**src/rtl/decode_pipe_if.sv**
```systemverilog
// decode_pipe_if: bundles the fetch-side and execute-side signals of the
// decode stage.
//   master : the fetch/execute environment. It drives flush, in_valid, in_instr,
//            in_pc and out_ready.
//   slave  : the decode stage. It drives in_ready, out_valid and the decoded
//            fields out_opcode, out_reg1, out_reg2, out_imm, out_funcode,
//            out_illegal and out_pc.
interface decode_pipe_if #(
  parameter int INSTR_W = 32,
  parameter int OPC_W   = 4,
  parameter int REG_W   = 5,
  parameter int FUNC_W  = 4,
  parameter int DATA_W  = 32
);
  logic               flush;
  logic               in_valid;
  logic               in_ready;
  logic [INSTR_W-1:0] in_instr;
  logic [DATA_W-1:0]  in_pc;
  logic               out_valid;
  logic               out_ready;
  logic [OPC_W-1:0]   out_opcode;
  logic [REG_W-1:0]   out_reg1;
  logic [REG_W-1:0]   out_reg2;
  logic [DATA_W-1:0]  out_imm;
  logic [FUNC_W-1:0]  out_funcode;
  logic               out_illegal;
  logic [DATA_W-1:0]  out_pc;

  modport master (
    output flush, in_valid, in_instr, in_pc, out_ready,
    input  in_ready, out_valid, out_opcode, out_reg1, out_reg2, out_imm,
           out_funcode, out_illegal, out_pc
  );

  modport slave (
    input  flush, in_valid, in_instr, in_pc, out_ready,
    output in_ready, out_valid, out_opcode, out_reg1, out_reg2, out_imm,
           out_funcode, out_illegal, out_pc
  );
endinterface

```
**src/rtl/decode_pipe.sv**
```systemverilog
// decode_pipe: pipelined instruction-decode stage. It sits between fetch and
// execute.
// Each raw instruction is split into opcode, reg1, reg2, a sign-extended
// immediate and a function code, and its illegal flag is computed. The decoded
// entry and its PC are held in a two-entry skid buffer (head plus skid).
// Ports:
//   clk : rising-edge clock.
//   rst : asynchronous, active-high reset.
//   bus : decode_pipe_if.slave. Carries the valid/ready handshakes, flush, the
//         instruction/PC inputs and the decoded outputs.
module decode_pipe #(
  parameter int INSTR_W = 32,
  parameter int OPC_W   = 4,
  parameter int REG_W   = 5,
  parameter int IMM_W   = 16,
  parameter int FUNC_W  = 4,
  parameter int DATA_W  = 32,
  parameter int NUM_OPC = 7
) (
  input  logic          clk,
  input  logic          rst,
  decode_pipe_if.slave  bus
);

  typedef enum logic [1:0] {
    EMPTY = 2'd0,
    ONE   = 2'd1,
    TWO   = 2'd2
  } state_t;

  // Only decoded fields are stored; the raw word is never kept.
  typedef struct packed {
    logic [OPC_W-1:0]  opcode;
    logic [REG_W-1:0]  reg1;
    logic [REG_W-1:0]  reg2;
    logic [DATA_W-1:0] imm;
    logic [FUNC_W-1:0] funcode;
    logic              illegal;
    logic [DATA_W-1:0] pc;
  } entry_t;

  state_t state_reg, state_next;
  entry_t head_reg, head_next;
  entry_t skid_reg, skid_next;
  entry_t dec;
  logic   accept, retire;

  // Combinational field extraction. funcode overlaps the low immediate bits.
  always_comb begin
    dec.opcode  = bus.in_instr[INSTR_W-1 -: OPC_W];
    dec.reg1    = bus.in_instr[INSTR_W-OPC_W-1 -: REG_W];
    dec.reg2    = bus.in_instr[INSTR_W-OPC_W-REG_W-1 -: REG_W];
    dec.imm     = DATA_W'($signed(bus.in_instr[IMM_W-1:0]));
    dec.funcode = bus.in_instr[FUNC_W-1:0];
    dec.illegal = (32'(bus.in_instr[INSTR_W-1 -: OPC_W]) >= NUM_OPC);
    dec.pc      = bus.in_pc;
  end

  // in_ready depends on registered state only, so back-pressure from execute
  // never forms a combinational path back to fetch.
  assign bus.in_ready  = (state_reg != TWO);
  assign bus.out_valid = (state_reg != EMPTY);
  assign accept        = bus.in_valid & bus.in_ready;
  assign retire        = bus.out_valid & bus.out_ready;

  assign bus.out_opcode  = head_reg.opcode;
  assign bus.out_reg1    = head_reg.reg1;
  assign bus.out_reg2    = head_reg.reg2;
  assign bus.out_imm     = head_reg.imm;
  assign bus.out_funcode = head_reg.funcode;
  assign bus.out_illegal = head_reg.illegal;
  assign bus.out_pc      = head_reg.pc;

  always_comb begin
    state_next = state_reg;
    head_next  = head_reg;
    skid_next  = skid_reg;
    if (bus.flush) begin
      // Everything buffered and any same-cycle accept are discarded.
      state_next = EMPTY;
    end else begin
      unique case (state_reg)
        EMPTY: begin
          if (accept) begin
            head_next  = dec;
            state_next = ONE;
          end
        end
        ONE: begin
          if (accept && retire) begin
            head_next = dec;
          end else if (accept) begin
            skid_next  = dec;
            state_next = TWO;
          end else if (retire) begin
            state_next = EMPTY;
          end
        end
        TWO: begin
          if (retire) begin
            head_next  = skid_reg;
            state_next = ONE;
          end
        end
        default: state_next = EMPTY;
      endcase
    end
  end

  always_ff @(posedge clk or posedge rst) begin
    if (rst) begin
      state_reg <= EMPTY;
      head_reg  <= '0;
      skid_reg  <= '0;
    end else begin
      state_reg <= state_next;
      head_reg  <= head_next;
      skid_reg  <= skid_next;
    end
  end

endmodule

```
**src/flat_wrapper.sv**
```systemverilog
// flat-port wrapper written by rule: the top's interface ports become plain ports
module decode_pipe_flat 
#(
  parameter int INSTR_W = 32,
  parameter int OPC_W   = 4,
  parameter int REG_W   = 5,
  parameter int IMM_W   = 16,
  parameter int FUNC_W  = 4,
  parameter int DATA_W  = 32,
  parameter int NUM_OPC = 7
)
  (clk, rst, bus_flush, bus_in_valid, bus_in_instr, bus_in_pc, bus_out_ready, bus_in_ready, bus_out_valid, bus_out_opcode, bus_out_reg1, bus_out_reg2, bus_out_imm, bus_out_funcode, bus_out_illegal, bus_out_pc);
  decode_pipe_if #(.INSTR_W(INSTR_W), .OPC_W(OPC_W), .REG_W(REG_W), .FUNC_W(FUNC_W), .DATA_W(DATA_W)) bus_i ();
  input  logic clk;
  input  logic rst;
  input wire logic [$bits(bus_i.flush)-1:0] bus_flush;
  input wire logic [$bits(bus_i.in_valid)-1:0] bus_in_valid;
  input wire logic [$bits(bus_i.in_instr)-1:0] bus_in_instr;
  input wire logic [$bits(bus_i.in_pc)-1:0] bus_in_pc;
  input wire logic [$bits(bus_i.out_ready)-1:0] bus_out_ready;
  output wire logic [$bits(bus_i.in_ready)-1:0] bus_in_ready;
  output wire logic [$bits(bus_i.out_valid)-1:0] bus_out_valid;
  output wire logic [$bits(bus_i.out_opcode)-1:0] bus_out_opcode;
  output wire logic [$bits(bus_i.out_reg1)-1:0] bus_out_reg1;
  output wire logic [$bits(bus_i.out_reg2)-1:0] bus_out_reg2;
  output wire logic [$bits(bus_i.out_imm)-1:0] bus_out_imm;
  output wire logic [$bits(bus_i.out_funcode)-1:0] bus_out_funcode;
  output wire logic [$bits(bus_i.out_illegal)-1:0] bus_out_illegal;
  output wire logic [$bits(bus_i.out_pc)-1:0] bus_out_pc;
  assign bus_i.flush = bus_flush;
  assign bus_i.in_valid = bus_in_valid;
  assign bus_i.in_instr = bus_in_instr;
  assign bus_i.in_pc = bus_in_pc;
  assign bus_i.out_ready = bus_out_ready;
  assign bus_in_ready = bus_i.in_ready;
  assign bus_out_valid = bus_i.out_valid;
  assign bus_out_opcode = bus_i.out_opcode;
  assign bus_out_reg1 = bus_i.out_reg1;
  assign bus_out_reg2 = bus_i.out_reg2;
  assign bus_out_imm = bus_i.out_imm;
  assign bus_out_funcode = bus_i.out_funcode;
  assign bus_out_illegal = bus_i.out_illegal;
  assign bus_out_pc = bus_i.out_pc;
  decode_pipe #(.INSTR_W(INSTR_W), .OPC_W(OPC_W), .REG_W(REG_W), .IMM_W(IMM_W), .FUNC_W(FUNC_W), .DATA_W(DATA_W), .NUM_OPC(NUM_OPC)) u_core (.clk(clk), .rst(rst), .bus(bus_i));
endmodule
```
**config.mk**
```make
export PLATFORM = asap7
export DESIGN_NAME = decode_pipe_flat
export DESIGN_NICKNAME = d
export VERILOG_FILES = /design/src/rtl/decode_pipe_if.sv /design/src/rtl/decode_pipe.sv /design/src/flat_wrapper.sv
export SDC_FILE = /design/constraint.sdc
export NUM_CORES = 1
export LEC_CHECK = 0
export ABC_AREA = 0
export BUFFER_PORTS_ARGS = -buffer_cell BUFx2_ASAP7_75t_R
export CAP_MARGIN = 40
export CELL_PAD_IN_SITES_DETAIL_PLACEMENT = 1
export CELL_PAD_IN_SITES_GLOBAL_PLACEMENT = 1
export CORE_UTILIZATION = 40
export CORNER = BC
export CTS_BUF_LIST = BUFx4_ASAP7_75t_R BUFx8_ASAP7_75t_R BUFx16f_ASAP7_75t_R
export DETAILED_ROUTE_END_ITERATION = 7
export GPL_TIMING_DRIVEN = 1
export PLACE_DENSITY_LB_ADDON = 0.3
export SYNTH_ARGS = -nofsm -noshare
export SYNTH_HDL_FRONTEND = slang
export SYNTH_SLANG_ARGS = --single-unit
```
**constraint.sdc**
```tcl
# times in ps, capacitances in fF
create_clock -name clk -period 270 [get_ports clk]
set_input_delay 54 -clock clk [delete_from_list [all_inputs] [get_ports clk]]
set_output_delay 54 -clock clk [all_outputs]
set_load 1 [all_outputs]
```
==> impl_metrics.csv, run 1 <==
group,metric,value,unit
run_status,status,"complete, no violations",
clocking,clk_latency,80,ps
place,gp_congestion,0.520,
worst_setup_path,cp_max_fo,32,
worst_setup_path,crit_path_top_delay_cell,"DFFASRHQNx1",
die,core_area,246,µm²
worst_setup_path,critPathCaptureType,"output port",
power_and_ir_drop,switching_share,0.275,
worst_setup_path,r2r_start,"u_core.state_reg[1]",
place,port_buffers,151,
clocking,cts_tree,"done",
detailed_routing,vias,7456,
global_routing,grt_remaining_overflow,0,
worst_setup_path,arrival,206,ps
worst_setup_path,r2r_cells,5,
sta,final.period_utilization,0.964,
worst_setup_path,crit_type,"flip-flop to output port",
worst_setup_path,cp-startpoint,"u_core.state_reg[0]",
place,hpwl,1450,µm
synthesis,yosysWarnings,1,
sta,fin_tns_setup,0,ps
die,die_h,17.8,µm
synthesis,synth_common_cells,"DFFASRHQNx1 (128), INVx1 (128), OA21x2 (125)",
worst_setup_path,crit_family,"buffers and inverters",
cells_and_area,final_layout_size_suffix_gt1_frac,0.384,
cells_and_area,largest_reg_flops,63,
sta,max-slew-margin-rel,0.579,
die,die_w,17.8,µm
die,dieArea,316,µm²
worst_setup_path,critPathBufInv,2,
flow_run,cap_violations,0,
worst_setup_path,path_cells,"BUFx3 -> NAND2x2 -> BUFx2",
clocking,clockBufferDepth,2,
clocking,cts_setup_buffers,0,
power_and_ir_drop,comb_power_share,0.244,
synthesis,ys_ff_latch,128,
synthesis,postSynth.topFlopCell,"DFFASRHQNx1",
sta,period_needed,260,ps
power_and_ir_drop,power.share.clock,0.381,
detailed_routing,vias_per_cell,6.39,
detailed_routing,dr.pass1.iters,4,
detailed_routing,dr.first_iter.drc_count,130,
sta,rsz0062_at_grt,"no",
worst_setup_path,cp_slowest_stage_delay,51,ps
clocking,cts_buffers,17,
place,place_ws,56.0,ps
clocking,htreeDepth,4,
clocking,cts_root_buffer,"BUFx4",
sta,hold_viol,0,
detailed_routing,postRouteAntennaNets,0,
sta,worstMarginPinSlew,135,ps
worst_setup_path,cp.required,216,ps
power_and_ir_drop,seqPwrFrac,0.375,
synthesis,async_flop_share,1.00,
sta,timing.final.ws_setup,9.85,ps
synthesis,synth_top_cell_by_area,"DFFASRHQNx1",
synthesis,synth-seq-area-share,0.487,
clocking,cts_resized,0,
cells_and_area,fill_cells,1789,
worst_setup_path,critical_path_cell_count,3,
die,initial_utilization,0.405,
hold_path,hp-class,"primary input to flip-flop",
cells_and_area,syn_to_final_growth,27.1,%
cells_and_area,final_nets,1108,
sta,clock_skew,5.96,ps
synthesis,ys_top_cells_by_area,"DFFASRHQNx1 (49%), OA21x2 (13%), AOI21x1 (7.6%)",
global_routing,gr-usage-all-layers,0.0876,
global_routing,grt_pass1_wl,3620,µm
detailed_routing,drc_errors,0,
power_and_ir_drop,switchingPower,0.727,mW
synthesis,yosys.area.top_type_share,0.487,
die,io_pins,154,
power_and_ir_drop,internal_power,1.92,mW
power_and_ir_drop,max-vdd-ir-drop,0.00666,V
global_routing,grt_max_degree,64,
global_routing,grt_pass1_vias,7147,
hold_path,holdPathStages,3,
synthesis,synth.distinct_cells,19,
die,rows,58,
sta,finalSetupViolCount,0,
power_and_ir_drop,power.density,20900,mW/mm²
synthesis,syn_inst,730,
detailed_routing,wirelength,2280,µm
clocking,path_clk_slew,12,ps
power_and_ir_drop,p_leak,63.5,nW
synthesis,syn_area,99.6,µm²
power_and_ir_drop,finalPower,2.64,mW
detailed_routing,wire_per_inst,1.95,µm
synthesis,avgSynthCellArea,0.136,µm²
sta,drv_slew,0,
cells_and_area,diodes,0,
clocking,cts_sinks,128,
hold_path,worstHoldStart,"bus_in_pc[18]",
worst_setup_path,start_kind,"flip-flop",
sta,timing.fmax,3840,MHz
## per-layer routing
layer / up-vias / GRT usage / routed length (µm)
M1: 2811 / - / -
M2: 4154 / 0.204 / 909
M3: 404 / 0.175 / 1120
M4: 87 / 0.0253 / 172
M5: 0 / 0.0259 / 71
M6: 0 / 0 / 0
M7: - / 0 / 0
## metrics by stage
stage	util	cell area, µm²	hold WS (ps)	std cells
after floorplan	-	105	46.1	857
after global placement	0.468	115	47.3	1070
after detailed placement	0.468	115	47.2	1070
after CTS	0.514	127	0.0610	1165
after global routing	0.515	127	0.00352	1166
final	0.515	127	1.42	1166
## area by class of cell
type                    instances  area (µm²)  area share
clock buffers                  24        6.24      0.0493
clock inverters                 6       0.394     0.00311
inverters                     128        5.64      0.0446
multi-input cells             397        38.7       0.306
flip-flops and latches        128        48.5       0.383
well taps                     116        3.38      0.0267
tie cells                     128        5.60      0.0442
repair buffers                239        18.2       0.143
## placed cells by master (no fill, tap or decap), drive strengths merged
master     Yosys  final
NOR2           2      2
DFFASRHQN    128    128
AO21          65     65
BUF           76    263
INV          128    134
TIEHI          1    128
OR4            1      1
AOI21         65     65
AND2           2      2
OR2            1      1
AOI211         1      1
NAND2         68     68
OR3            2      2
OA21         125    125
OA211          1      1
AND3          64     64
## worst paths after layout
kind	end	slack, ps
setup / recovery	bus_in_ready	10
hold / removal	u_core.skid_reg[18]	1
setup reg to reg	u_core.skid_reg[23]	41
hold reg to reg	u_core.skid_reg[24]	48
max in group asynchronous	u_core.bus.out_imm[7]	181
min in group asynchronous	u_core.bus.out_pc[10]	9
## power groups by stage
| stage | Combinational (mW) | Clock [mW] | Sequential [mW] |
|---|---|---|---|
| detailed placement | 0.624 | 0 | 1.00 |
| global placement | 0.619 | 0 | 1.00 |
| floorplan | 0.497 | 0 | 0.993 |
| global route | 0.680 | 1.04 | 1.00 |
| CTS | 0.648 | 1.02 | 0.992 |
| finish | 0.644 | 1.01 | 0.992 |
## timing repair
item / in CTS / in global routing
hold endpoints to repair: 129 / 1
endpoints found under the setup margin: 0 / 0
hold buffers: 65 / 1
## worst reg2reg max path: cells and delay by family, from the launching register on
family                 cells  stage delay, ps
AO/OA/AOI/OAI              1              19
buffers and inverters      1              23
flip-flops                 1              54
AND/OR/NAND/NOR            3             119
## cell families after synthesis
family | share of synthesized area
simple gates | 0.124
flops | 0.487
other cells | 0.000439
buf+inv | 0.125
compound gates | 0.264
Power figures use the tool's default switching activity.
==> inputs of run 2 (changes only) <==
==> constraint.sdc (replaced) <==
# times in ps, capacitances in fF
create_clock -name clk -period 270 [get_ports clk]
set_input_delay 13.5 -clock clk [delete_from_list [all_inputs] [get_ports clk]]
set_output_delay 13.5 -clock clk [all_outputs]
set_load 1 [all_outputs]
==> run 2 against run 1 <==
Effect of this change: sequential cell count did not move; via count rose by 18%; core utilization grew 8.0 points; total power increased by 7.8%; critical endpoint is now u_core.skid_reg[82]; register-to-register slack lost 33 ps; largest cell class unchanged; setup slack worse by 1.9 ps; highest routed layer unchanged.
==> impl_metrics.csv, run 2 (same netlist as run 1, synthesis figures left out) <==
group,metric,value,unit
global_routing,grt_remaining_overflow,0,
sta,hold_slack,2.02,ps
clocking,cts_tree,"done",
hold_path,holdPathStages,6,
place,port_buffers,151,
sta,final.period_utilization,0.971,
clocking,cts_root_buffer,"BUFx4",
die,die_w,17.8,µm
die,dieArea,316,µm²
sta,hold_viol,0,
hold_path,worstHoldEndpoint,"u_core.skid_reg[81]",
global_routing,grt_pass1_vias,8251,
detailed_routing,dr_wl_m4,249,µm
detailed_routing,vias_per_cell,6.16,
power_and_ir_drop,max-vdd-ir-drop,0.00696,V
die,io_pins,154,
cells_and_area,final_cells,1431,
cells_and_area,final_cell_mix,"BUFx2 (484), DFFASRHQNx1 (128), TIEHIx1 (128), INVx1 (126), OA21x2 (125)",
detailed_routing,drc_errors,0,
worst_setup_path,r2r_cells,6,
detailed_routing,dr.first_iter.drc_count,154,
detailed_routing,wirelength,2850,µm
cells_and_area,final_layout_size_suffix_gt1_frac,0.508,
sta,finalSetupViolCount,0,
detailed_routing,vias,8812,
die,core_area,246,µm²
cells_and_area,fill_cells,1898,
worst_setup_path,crit_type,"flip-flop to flip-flop",
sta,max-slew-margin-rel,0.404,
clocking,cts_sinks,128,
sta,drv_slew,0,
worst_setup_path,critPathCaptureType,"flip-flop",
worst_setup_path,cp.required,331,ps
sta,period_needed,262,ps
place,dpl.cell_count,1066,
hold_path,hp-class,"primary input to flip-flop",
worst_setup_path,r2r-end,"u_core.skid_reg[82]",
place,gp_congestion,0.523,
global_routing,grt_pass1_wl,4080,µm
flow_run,cap_violations,0,
cells_and_area,syn_to_final_growth,46.9,%
cells_and_area,final_nets,1371,
worst_setup_path,rrSetupSlack,8,ps
clocking,path_clk_slew,10,ps
power_and_ir_drop,finalPower,2.85,mW
clocking,cts_setup_buffers,0,
worst_setup_path,r2r_start,"u_core.state_reg[1]",
die,die_h,17.8,µm
detailed_routing,wire_per_inst,1.99,µm
clocking,cts_buffers,17,
detailed_routing,postRouteAntennaNets,0,
sta,worstMarginPinSlew,191,ps
cells_and_area,final_common_cell,"BUFx2",
detailed_routing,route.m3.wl,1510,µm
cells_and_area,largest_reg_flops,63,
die,initial_utilization,0.405,
die,rows,58,
clocking,clockBufferDepth,2,
place,hpwl,1430,µm
run_status,status,"complete, no violations",
cells_and_area,diodes,0,
power_and_ir_drop,power.density,19500,mW/mm²
power_and_ir_drop,p_leak,76.4,nW
sta,clock_skew,5.83,ps
sta,timing.fmax,3820,MHz
global_routing,gr-usage-all-layers,0.0980,
detailed_routing,wirelength_m2,1010,µm
clocking,htreeDepth,4,
hold_path,worstHoldStart,"bus_in_instr[30]",
global_routing,grt_max_degree,73,
clocking,clk_latency,79,ps
worst_setup_path,start_kind,"flip-flop",
detailed_routing,dr.pass1.iters,4,
worst_setup_path,cp_max_fo,72,
worst_setup_path,arrival,323,ps
-- run 2: final cells by class --
cell class	count	area, µm²	share of cell area
clock buffers	20	5.76	0.0394
repair buffers	502	37.7	0.258
inverters	128	5.64	0.0386
tie cells	128	5.60	0.0383
well taps	116	3.38	0.0231
clock inverters	12	1.01	0.00688
multi-input cells	397	38.7	0.265
flip-flops and latches	128	48.5	0.332
-- run 2: through the flow --
stage          area (µm²)  setup slack, ps  TNS, ps  utilization
2_1_floorplan         105             18.4        0            -
3_3_place_gp          115             51.0        0        0.467
3_5_place_dp          115             56.4        0        0.468
4_1_cts               138             4.15        0        0.561
5_1_grt               146           -0.668   -0.668        0.595
6_report              146             7.96        0        0.595
-- run 2: worst max-delay path, cell delays in order, from the launching register on --
cell         delay, ps
DFFASRHQNx1         53
NAND2x1             13
OR4x2               37
BUFx6f              22
NAND2x1             29
OA21x2              19
BUFx2               14
-- run 2: worst max path at each step --
stage	startpoint	to	slack, ps
floorplan	rst	u_core.bus.out_funcode[0]	18
global placement	u_core.state_reg[1]	u_core.bus.out_opcode[1]	51
detailed placement	u_core.state_reg[0]	u_core.bus.out_pc[26]	56
CTS	u_core.state_reg[0]	bus_in_ready	4
global route	u_core.state_reg[0]	bus_in_ready	-0.7
finish	u_core.state_reg[1]	u_core.skid_reg[82]	8
-- run 2: power by group --
part	switching (mW)	internal [mW]	leakage (nW)
clock network	0.373	0.653	6.49
registers	0.113	0.884	15.9
logic	0.344	0.484	54.1
total	0.829	2.02	76.4
-- run 2: what timing repair did --
item / in CTS / in global routing
pin swaps: 0 / 0
hold buffers: 221 / 112
resized for setup: 2 / 1
setup endpoints to repair: 1 / 1
hold endpoints to repair: 166 / 103
-- run 2: metal layers --
metal	GRT usage	vias up	share of wire
M7	0	-	0
M6	0	0	0
M5	0.0256	0	0.030
M4	0.0278	96	0.087
M3	0.206	563	0.53
M2	0.220	4814	0.35
M1	-	3339	-
==> inputs of run 3 (changes only) <==
CORE_UTILIZATION = 44   (was 40)
clock period = 290 ps   (was 270 ps; I/O delays follow)
==> run 3 against run 2 <==
Effect of this change: cell area down 0.15%; critical path depth down 2; register-to-register slack better by 31 ps; setup slack better by 8.6 ps; clock skew down 0.75 ps; global-route usage up 1.2 points; non-clock buffer count down 7; total power down 7.2%.
==> impl_metrics.csv, run 3 (same netlist as run 1, synthesis figures left out) <==
group,metric,value,unit
run_status,status,"complete, no violations",
global_routing,gr-usage-all-layers,0.110,
worst_setup_path,worst_path_most_repeated_cell,"BUFx6f",
detailed_routing,postRouteAntennaNets,0,
sta,timing.final.ws_setup,16.5,ps
global_routing,grt_pass1_wl,4100,µm
hold_path,hp-class,"primary input to flip-flop",
cells_and_area,regArea,48.5,µm²
die,io_pins,154,
cells_and_area,fill_cells,1819,
sta,hold_slack,2.62,ps
clocking,path_clk_slew,10,ps
cells_and_area,syn_to_final_growth,46.7,%
cells_and_area,diodes,0,
detailed_routing,dr.first_iter.drc_count,120,
worst_setup_path,cp.required,276,ps
worst_setup_path,path_cells,"BUFx6f -> NAND2x2 -> BUFx6f -> BUFx2",
power_and_ir_drop,power.density,18100,mW/mm²
worst_setup_path,start_kind,"flip-flop",
clocking,htreeDepth,4,
cells_and_area,final_core_util,0.655,
sta,final.period_utilization,0.943,
worst_setup_path,crit_type,"flip-flop to output port",
detailed_routing,wirelength,3030,µm
sta,period_needed,273,ps
cells_and_area,final_layout_size_suffix_gt1_frac,0.505,
cells_and_area,final_common_cell,"BUFx2",
sta,max-slew-margin-rel,0.685,
global_routing,m3_usage,0.240,
sta,clock_skew,5.08,ps
die,rows,55,
die,core_area,223,µm²
cells_and_area,largest_reg_flops,63,
power_and_ir_drop,p_leak,77.0,nW
cells_and_area,finalInstanceArea,146,µm²
die,die_h,17.0,µm
global_routing,grt_remaining_overflow,0,
cells_and_area,final_cells,1418,
cells_and_area,final_nets,1364,
detailed_routing,vias,8921,
sta,worstMarginPinSlew,101,ps
global_routing,m2_usage,0.239,
worst_setup_path,arrival,259,ps
place,place_ws,67.7,ps
place,port_buffers,151,
global_routing,grt_pass1_vias,8135,
global_routing,busiest_layer,"M3",
clocking,clk_latency,78,ps
worst_setup_path,crit_path_top_delay_cell,"DFFASRHQNx1",
sta,timing.fmax,3660,MHz
place,gp_congestion,0.526,
sta,drv_slew,0,
place,hpwl,1450,µm
global_routing,use_m4,0.0307,
detailed_routing,drc_errors,0,
clocking,cts_root_buffer,"BUFx4",
clocking,clockBufferDepth,2,
power_and_ir_drop,max-vdd-ir-drop,0.00632,V
place,placed_area,116,µm²
place,dpl.cell_count,1063,
detailed_routing,dr.pass1.iters,3,
cells_and_area,multi_input_area,38.7,µm²
die,die_w,17.0,µm
cells_and_area,final_cell_mix,"BUFx2 (474), DFFASRHQNx1 (128), TIEHIx1 (128), INVx1 (126), OA21x2 (125)",
sta,hold_viol,0,
clocking,cts_tree,"done",
die,initial_utilization,0.447,
sta,fin_tns_setup,0,ps
worst_setup_path,cp_max_fo,68,
detailed_routing,wire_per_inst,2.14,µm
clocking,cts_resized,0,
detailed_routing,vias_per_cell,6.29,
flow_run,cap_violations,0,
worst_setup_path,cp_slowest_stage_delay,51,ps
die,dieArea,291,µm²
global_routing,grt_max_degree,69,
clocking,cts_sinks,128,
clocking,cts_buffers,17,
sta,rsz0062_at_grt,"no",
power_and_ir_drop,finalPower,2.64,mW
sta,finalSetupViolCount,0,
worst_setup_path,critPathCaptureType,"output port",
==> run 3: final cells by class <==
class / instances / share of cell area
tie cells: 128 / 0.0383
clock inverters: 13 / 0.00718
inverters: 128 / 0.0386
well taps: 110 / 0.0220
clock buffers: 19 / 0.0382
repair buffers: 495 / 0.259
multi-input cells: 397 / 0.265
flip-flops and latches: 128 / 0.332
==> run 3: per-layer routing <==
layer	vias to the layer above	routed length (µm)
M7	-	0
M6	0	0
M5	0	78
M4	91	254
M3	558	1670
M2	4947	1020
M1	3325	-
==> run 3: final timing paths <==
path | cells past startpoint | startpoint | slack, ps | end
setup / recovery | 4 | u_core.state_reg[0] | 17 | bus_in_ready
hold / removal | 7 | bus_in_instr[31] | 3 | u_core.bus.out_opcode[3]
setup reg to reg | 6 | u_core.state_reg[1] | 39 | u_core.skid_reg[26]
hold reg to reg | 2 | u_core.bus.out_illegal | 49 | u_core.bus.out_illegal
max in group asynchronous | 9 | rst | 170 | u_core.bus.out_illegal
min in group asynchronous | 7 | rst | 9 | u_core.bus.out_imm[4]
==> run 3: worst max-delay path: cells and delay by family (launching register included) <==
| family | cells | cell delay [ps] |
|---|---|---|
| buf+inv | 3 | 81 |
| flops | 1 | 51 |
| simple gates | 1 | 33 |
==> run 3: power by group <==
group	internal (mW)	switching, mW	total (mW)
registers	0.822	0.108	0.930
logic	0.449	0.329	0.778
clock network	0.592	0.344	0.935
==> run 3: repair_timing <==
item                                   4_1_cts  5_1_grt
setup buffers                                0        0
endpoints found under the hold margin      205      104
hold buffers                               221      102
